===== config.mk =====
export PLATFORM = asap7
export DESIGN_NAME = hsv_core_alu_stage
export DESIGN_NICKNAME = d
export VERILOG_FILES = /design/src/rtl/hsv_core_alu_stage.sv
export SDC_FILE = /design/constraint.sdc
export NUM_CORES = 1
export LEC_CHECK = 0
export BUFFER_PORTS_ARGS = -buffer_cell BUFx2_ASAP7_75t_R
export CAP_MARGIN = 10
export CORE_MARGIN = 3
export CORE_UTILIZATION = 55
export CORNER = BC
export DETAILED_ROUTE_END_ITERATION = 8
export GPL_TIMING_DRIVEN = 0
export MAX_ROUTING_LAYER = M5
export PLACE_DENSITY_LB_ADDON = 0.12
export SLEW_MARGIN = 20
export SYNTH_ARGS = -nofsm -noshare
export SYNTH_HDL_FRONTEND = slang
export SYNTH_SLANG_ARGS = --single-unit

===== constraint.sdc =====
# times in ps, capacitances in fF
create_clock -name clk_core -period 953 [get_ports clk_core]
set_input_delay 47.65 -clock clk_core [delete_from_list [all_inputs] [get_ports clk_core]]
set_output_delay 47.65 -clock clk_core [all_outputs]
set_load 2 [all_outputs]

===== src/rtl/hsv_core_alu_stage.sv =====
// Execute-stage ALU: elastic valid/ready pipeline from issue to commit.
// Optional macro HSV_CORE_ALU_SKID_EN adds an output skid entry.

package hsv_core_alu_pkg;

    typedef enum logic [1:0] {
        BW_AND,
        BW_OR,
        BW_XOR,
        BW_PASS
    } alu_bitwise_t;

    typedef enum logic {
        OUT_ADDER,
        OUT_SHIFT
    } alu_out_t;

    typedef struct packed {
        logic [31:0] pc;
        logic [31:0] pc_increment;
        logic [31:0] rs1;
        logic [31:0] rs2;
        logic [31:0] immediate;
        logic        illegal;
    } common_data_t;

    typedef struct packed {
        common_data_t common;
        logic         pc_relative;
        logic         is_immediate;
        logic         negate;
        logic         flip_signs;
        logic         sign_extend;
        logic         compare;
        alu_bitwise_t bitwise_select;
        alu_out_t     out_select;
    } alu_data_t;

    typedef struct packed {
        common_data_t common;
        logic         negate;
        logic         sign_extend;
        logic         compare;
        alu_bitwise_t bitwise_select;
        alu_out_t     out_select;
        logic [31:0]  a;
        logic [31:0]  b;
        logic [32:0]  sum;
    } alu_ex_t;

    typedef struct packed {
        common_data_t common;
        logic [31:0]  result;
        logic [31:0]  next_pc;
        logic         jump;
        logic         trap;
        logic         writeback;
    } commit_data_t;

    function automatic alu_ex_t alu_front(input alu_data_t d);
        alu_ex_t     e;
        logic [31:0] af;
        logic [31:0] bf;
        logic [32:0] add_a;
        logic [32:0] add_b;
        e = '0;
        e.common = d.common;
        e.negate = d.negate;
        e.sign_extend = d.sign_extend;
        e.compare = d.compare;
        e.bitwise_select = d.bitwise_select;
        e.out_select = d.out_select;
        e.a = d.pc_relative ? d.common.pc : d.common.rs1;
        e.b = d.is_immediate ? d.common.immediate : d.common.rs2;
        af = e.a;
        bf = e.b;
        if (d.flip_signs) begin
            af[31] = ~af[31];
            bf[31] = ~bf[31];
        end
        add_a = {1'b0, af};
        add_b = {1'b0, bf};
        if (d.negate) begin
            add_b = ~add_b + 33'd1;
        end
        e.sum = add_a + add_b;
        return e;
    endfunction

    function automatic commit_data_t alu_back(input alu_ex_t e);
        commit_data_t c;
        logic [31:0]  bw;
        logic [31:0]  sh;
        logic [4:0]   amt;
        amt = e.b[4:0];
        bw = '0;
        unique case (e.bitwise_select)
            BW_AND:  bw = e.a & e.b;
            BW_OR:   bw = e.a | e.b;
            BW_XOR:  bw = e.a ^ e.b;
            BW_PASS: bw = e.sum[31:0];
            default: bw = '0;
        endcase
        if (e.negate) begin
            sh = e.a << amt;
        end else if (e.sign_extend) begin
            sh = $signed(e.a) >>> amt;
        end else begin
            sh = e.a >> amt;
        end
        c = '0;
        c.common = e.common;
        if (e.compare) begin
            c.result = {31'b0, e.sum[32]};
        end else if (e.out_select == OUT_SHIFT) begin
            c.result = sh;
        end else begin
            c.result = bw;
        end
        c.next_pc = e.common.pc_increment;
        c.jump = 1'b0;
        c.trap = e.common.illegal;
        c.writeback = !e.common.illegal;
        return c;
    endfunction

endpackage

module hsv_core_alu_stage
    import hsv_core_alu_pkg::*;
#(
    parameter int unsigned Stages = 2
) (
    input  logic         clk_core,
    input  logic         rst_core,
    input  logic         flush_req,
    input  logic         in_valid,
    output logic         in_ready,
    input  alu_data_t    alu_data,
    output logic         out_valid,
    input  logic         out_ready,
    output commit_data_t commit_data
);

    logic         last_valid;
    commit_data_t last_q;
    logic         last_dn_ready;
    logic         last_ok;
    logic         last_src_valid;
    commit_data_t last_d;

    assign last_ok = !last_valid || last_dn_ready;

    generate
        if (Stages == 2) begin : g_two
            logic    s1_valid;
            alu_ex_t s1_q;

            assign in_ready = !s1_valid || last_ok;
            assign last_src_valid = s1_valid;
            assign last_d = alu_back(s1_q);

            // Stage 1: operand select and adder result
            always_ff @(posedge clk_core) begin
                if (rst_core) begin
                    s1_valid <= 1'b0;
                    s1_q <= '0;
                end else if (flush_req) begin
                    s1_valid <= 1'b0;
                end else if (in_ready) begin
                    s1_valid <= in_valid;
                    if (in_valid) begin
                        s1_q <= alu_front(alu_data);
                    end
                end
            end
        end else begin : g_one
            assign in_ready = last_ok;
            assign last_src_valid = in_valid;
            assign last_d = alu_back(alu_front(alu_data));
        end
    endgenerate

    // Last stage: registered commit record
    always_ff @(posedge clk_core) begin
        if (rst_core) begin
            last_valid <= 1'b0;
            last_q <= '0;
        end else if (flush_req) begin
            last_valid <= 1'b0;
        end else if (last_ok) begin
            last_valid <= last_src_valid;
            if (last_src_valid) begin
                last_q <= last_d;
            end
        end
    end

`ifdef HSV_CORE_ALU_SKID_EN
    logic         skid_valid;
    commit_data_t skid_q;

    assign last_dn_ready = !skid_valid;
    assign out_valid = skid_valid || last_valid;
    assign commit_data = skid_valid ? skid_q : last_q;

    // Skid entry catches the last stage when commit stalls
    always_ff @(posedge clk_core) begin
        if (rst_core) begin
            skid_valid <= 1'b0;
            skid_q <= '0;
        end else if (flush_req) begin
            skid_valid <= 1'b0;
        end else if (skid_valid) begin
            if (out_ready) begin
                skid_valid <= 1'b0;
            end
        end else if (last_valid && !out_ready) begin
            skid_valid <= 1'b1;
            skid_q <= last_q;
        end
    end
`else
    assign last_dn_ready = out_ready;
    assign out_valid = last_valid;
    assign commit_data = last_q;
`endif

endmodule


== Word-level counts from Yosys, hierarchy flattened ==
Index checks and enable logic that the tools add are counted.

* $add $sub $neg: 2
* Multiply operators: 0
* Divide/modulo/power cells: 0
* Order comparisons: 0
* Equal/unequal tests: 3
* Shift-type cells: 3
* Multiplexer cells: 22
* Bitwise gates (word level): 7
* Reductions and logical operators: 9

{| class="wikitable"
|+ Operators with widths
! cell !! count
|-
| 2-to-1 mux 32 bit || 6
|-
| 2-to-1 mux 33 bit || 5
|-
| one-hot mux 32 bit (4 select lines) || 1
|-
| adder 32 x 33 -> 33 bit || 1
|-
| adder 33 x 1 -> 33 bit (second input constant) || 1
|-
| NOT 32 -> 33 bit || 1
|-
| bitwise AND 32 bit || 1
|-
| bitwise OR 32 bit || 1
|-
| left shift 32 x 5 -> 32 bit || 1
|-
| >> shifter 32 x 5 -> 32 bit || 1
|-
| >>> shifter 32 x 5 -> 32 bit || 1
|-
| bitwise XOR 32 bit || 1
|-
| 2-to-1 mux 1 bit || 10
|-
| AND reduction 3 bit || 2
|-
| equality test 2 bit (second input constant) || 2
|-
| zero test 1 bit || 3
|-
| NOT 1 bit || 3
|-
| equality test 2 x 1 -> 1 bit (second input constant) || 1
|-
| zero test 2 bit || 1
|-
| logical OR 1 bit || 2
|-
| OR reduction 2 bit || 1
|}

* Register bits: 460
* Bits in latches: 0
* Bits in writable memories: 0
* Bits in read-only memories: 0
* Bits of input ports: 175
* Output and inout port bits: 230
* Logic and storage cells: 70
* Memories kept: 0

== Depth between registers and ports, before layout ==
* Depth after elaboration: 15
* Gate-level depth with buffers: 18

== Worst setup path before layout ==
OpenSTA, ideal clock, no wires.

* Kind: input to register
* Start: in alu_data[7] in the netlist's numbering
* End: reg g_two.s1_q[32] in the netlist's numbering
* Setup time: 15.4 ps
* Arrival time: 400.8 ps
* Slack: 536.8 ps
* Stages: 17
* Path buffers: 3
* Cell sequence: BUFx3 BUFx2 BUFx2 AND2x2 AO21x1 NAND2x1 XNOR2x2 FAx1 MAJx2 MAJx2 AO32x1 AO221x2 AOI21x1 OAI21x1 AO221x2 AOI22x1 AND5x2

* Longest elaborated chain between the ends: 15

{| class="wikitable"
|+ RTL lines
! what !! line !! source
|-
| from (decl) || 139 || <nowiki>input alu_data_t alu_data,</nowiki>
|-
| 2-to-1 mux 32 bit * || 74 || <nowiki>e.b = d.is_immediate ? d.common.immediate : d.common.rs2;</nowiki>
|-
| NOT 1 bit || 79 || <nowiki>bf[31] = ~bf[31];</nowiki>
|-
| 2-to-1 mux 1 bit || 77 || <nowiki>if (d.flip_signs) begin</nowiki>
|-
| 2-to-1 mux 1 bit || 172 || <nowiki>if (in_valid) begin</nowiki>
|-
| 2-to-1 mux 1 bit || 170 || <nowiki>end else if (in_ready) begin</nowiki>
|-
| 2-to-1 mux 1 bit || 168 || <nowiki>end else if (flush_req) begin</nowiki>
|-
| 2-to-1 mux 1 bit || 165 || <nowiki>if (rst_core) begin</nowiki>
|-
| NOT 32 -> 33 bit || 84 || <nowiki>add_b = ~add_b + 33'd1;</nowiki>
|-
| adder 33 x 1 -> 33 bit || 84 ||
|-
| 2-to-1 mux 33 bit * || 83 || <nowiki>if (d.negate) begin</nowiki>
|-
| 2-to-1 mux 33 bit * || 172 ||
|-
| 2-to-1 mux 33 bit * || 170 ||
|-
| 2-to-1 mux 33 bit * || 168 ||
|-
| 2-to-1 mux 33 bit * || 165 ||
|-
| adder 32 x 33 -> 33 bit * || 86 || <nowiki>e.sum = add_a + add_b;</nowiki>
|-
| to (signal assigned) || 173 || <nowiki>s1_q <= alu_front(alu_data);</nowiki>
|-
| to (decl) || 157 || <nowiki>alu_ex_t s1_q;</nowiki>
|}

Every way passes the cells marked *; elsewhere a longest branch is shown, timed or not. The select of a mux whose other input is x is not followed.
A chain may end at the register's enable or synchronous reset.

== Final worst setup path ==
* Start: in alu_data[7] in the netlist's numbering
* End: reg g_two.s1_q[25] in the netlist's numbering

* Longest elaborated chain between the ends: 9

{| class="wikitable"
|+ RTL lines
! what !! line
|-
| 2-to-1 mux 32 bit * || 74
|-
| NOT 32 -> 33 bit || 84
|-
| adder 33 x 1 -> 33 bit || 84
|-
| 2-to-1 mux 33 bit * || 83
|-
| 2-to-1 mux 33 bit * || 172
|-
| 2-to-1 mux 33 bit * || 170
|-
| 2-to-1 mux 33 bit * || 168
|-
| 2-to-1 mux 33 bit * || 165
|-
| adder 32 x 33 -> 33 bit * || 86
|}

Marked as above.

==> flow_summary.json <==
{
  "outcome": "finished, final reports clean",
  "cellPowerDensity_nw_per_um2": 4210,
  "min_from": "alu_data[124]",
  "regToRegEndpoint": "commit_data[66]$_SDFFE_PP0P_",
  "wl_m2_um": 4660,
  "grt_pass1_vias": 30300,
  "async_flop_share": 0,
  "cts_resized": 0,
  "wire_per_inst_um": 3.16,
  "gp_congestion": 0.750,
  "slew_headroom": 0.758,
  "port_buffers": 402,
  "whs_endpoint": "g_two.s1_q[218]$_SDFFE_PP0P_",
  "end_kind": "flip-flop",
  "synth-seq-area-share": 0.324,
  "core_area_um2": 739,
  "drv_cap": 0,
  "grtUsageTotal": 0.181,
  "synth_ff_type": "DFFHQNx1",
  "synth_cell_types": 49,
  "leakagePower_uw": 0.329,
  "holdPathStages": 3,
  "fp.dieArea_um2": 1120,
  "final_cell_mix": "BUFx2 (873), OA211x2 (511), DFFHQNx1 (460)",
  "use_m2": 0.315,
  "use_m3": 0.273,
  "synth_compound_area_frac": 0.332,
  "syn_nets": 3666,
  "m4_usage": 0.0488,
  "dp.cells": 4142,
  "insertedDiodeCount": 0,
  "peakVddDrop_v": 0.00362,
  "final_cells": 4321,
  "via_count": 35600,
  "yosys.area_share.adder": 0.0175,
  "clockBufferDepth": 3,
  "cts_root_buffer": "BUFx8",
  "cts_tree": "done",
  "dr.pass1.iters": 5,
  "yosysWarnings": 1,
  "grt_pass1_wl_um": 19200,
  "initial_core_util": 0.560,
  "max_freq_ghz": 2.36,
  "ant_nets": 0,
  "path_class": "in2reg",
  "final-setup-viol-count": 0,
  "drive_above_1_share": 0.528,
  "synthCells": 3489,
  "finClkSkew_ps": 11.0,
  "synth.avg_cell_area_um2": 0.119,
  "cp-start-kind": "input port",
  "die_h_um": 33.4,
  "clkLatencyLatePin_ps": 79,
  "reg2reg_from": "g_two.s1_q[34]$_SDFFE_PP0P_",
  "cts_buffers": 25,
  "die_w_um": 33.4,
  "via_per_inst": 8.24,
  "drtIter0Drc": 1196,
  "num_io_pins": 405,
  "wl_m4_um": 2060,
  "cp.arrival_ps": 486,
  "min_period_over_period": 0.445,
  "fin_util": 0.638,
  "final_common_cell": "BUFx2",
  "regToRegSetupSlack_ps": 613,
  "synth-xor-area-share": 0.0283,
  "maxSlewViolCount": 0,
  "drc": 0,
  "layout.nets": 4229,
  "fin_setup_tns_ps": 0,
  "finalHoldViolCount": 0,
  "synth_comb_area_leader": "compound AO/OA/AOI/OAI gates",
  "worst_pin_slew_ps": 77.6,
  "hold_path_class": "in2reg",
  "top_usage_layer": "M2",
  "ff2ff_path_depth": 14,
  "wl_m3_um": 6220,
  "rsz0062_at_grt": "no",
  "path_max_fanout": 10,
  "pre_cts_slack_ps": 460,
  "setup_slack_ps": 529,
  "synth-seq-cells": 460,
  "syn2layout_area_growth_pct": 13.9,
  "fp-row-count": 100,
  "path_clk_slew_ps": 18,
  "grt_overflow": 0,
  "netlist_area_um2": 414,
  "crit_required_ps": 1015,
  "period_minus_slack_ps": 424,
  "place_hpwl_um": 11100,
  "grt_max_degree": 26,
  "cts_num_sinks": 460,
  "cts_htree_levels": 1,
  "routed_wl_um": 13600,
  "synth-simple-area-share": 0.190
}
[stage by stage]
step	total power [µW]	hold slack (ps)	area, µm²
6_report	1980	3.28	472
5_1_grt	2020	0.805	472
3_5_place_dp	1410	42.7	451
3_3_place_gp	1410	43.0	451
2_1_floorplan	1300	41.8	414
4_1_cts	1980	0.0164	472
[sequential cells by signal, indices dropped and copies added, names as in the netlist]
| name | flops |
|---|---|
| commit_data | 194 |
| g_two.s1_valid | 1 |
| g_two.s1_q | 264 |
| out_valid | 1 |
[worst max-delay path by stage]
stage	from	end	slack [ps]	cells past startpoint
6_report	alu_data[7]	g_two.s1_q[25]$_SDFFE_PP0P_	529	19
5_1_grt	alu_data[7]	g_two.s1_q[25]$_SDFFE_PP0P_	522	19
4_1_cts	alu_data[7]	g_two.s1_q[25]$_SDFFE_PP0P_	540	19
3_5_place_dp	alu_data[7]	g_two.s1_q[25]$_SDFFE_PP0P_	460	19
3_3_place_gp	alu_data[7]	g_two.s1_q[25]$_SDFFE_PP0P_	463	19
2_1_floorplan	alu_data[7]	g_two.s1_q[32]$_SDFFE_PP0P_	537	17
[timing repair]
| item | 4_1_cts | 5_1_grt |
|---|---|---|
| hold buffers | 131 | 3 |
| hold endpoints to repair | 92 | 3 |
| setup endpoints to repair | 0 | 0 |
| setup buffers | 0 | 0 |
[critical path, stage by stage]
cell and delay, ps:
BUFx2 19, BUFx3 24, BUFx2 26, BUFx2 33, AND2x2 22, AO21x1 26
NAND2x1 13, XNOR2x2 28, FAx1 23, INVx1 16, FAx1 26, MAJx2 25
AOI21x1 12, OAI21x1 21, AOI211x1 27, OR4x1 36, AND3x1 20, NOR3x1 10
AO221x1 17
[power breakdown]
group	switching [µW]	internal, µW
sequential	21.3	779
clock	277	295
combinational	308	304
total	607	1380
[per-layer routing]
layer  share of wire  vias up
M1                 -    13100
M2              0.34    19000
M3              0.46     3127
M4              0.15      397
M5             0.051        0
M6                 0        0
M7                 0        -
[layout make-up]
type	count	area (µm²)
Timing Repair Buffer	536	39.1
Buffer	345	25.6
Tie cell	1	0.0437
Fill cell	4178	267
Inverter	432	18.9
Clock inverter	10	1.72
Clock buffer	35	9.61
Multi-Input combinational cell	2251	235
Sequential cell	460	134
Tap cell	251	7.32
[cell families (layout without fill, tap and decap cells)]
| family | Yosys count | count (layout) |
|---|---|---|
| other | 1 | 1 |
| XOR/XNOR | 73 | 73 |
| AO/OA/AOI/OAI | 1257 | 1257 |
| flip-flops | 460 | 460 |
| adder cells (fa/ha/maj) | 54 | 54 |
| buffers and inverters | 777 | 1358 |
| AND/OR/NAND/NOR | 867 | 867 |
[cells in the mapped netlist (all sizes together) (7+ instances only)]
master	number	area share
NAND2	145	0.031
OA21	109	0.027
OAI21	51	0.014
OA211	511	0.14
INV	432	0.046
AOI211	19	0.0080
XOR2	36	0.014
XNOR2	37	0.014
AO22	8	0.0025
OR5	9	0.0025
OA22	8	0.0028
OR4	18	0.0044
MAJ	52	0.016
OR3	83	0.018
AO32	16	0.0045
AO221	35	0.012
AND3	79	0.017
AO21	412	0.087
NAND3	12	0.0050
BUF	345	0.062
AND4	9	0.0023
AOI21	62	0.017
AO31	9	0.0051
NOR2	60	0.013
AND2	178	0.038
DFFHQN	460	0.32
OA31	7	0.0037
OR2	264	0.056
No activity file was read; power rests on OpenSTA's default activity.
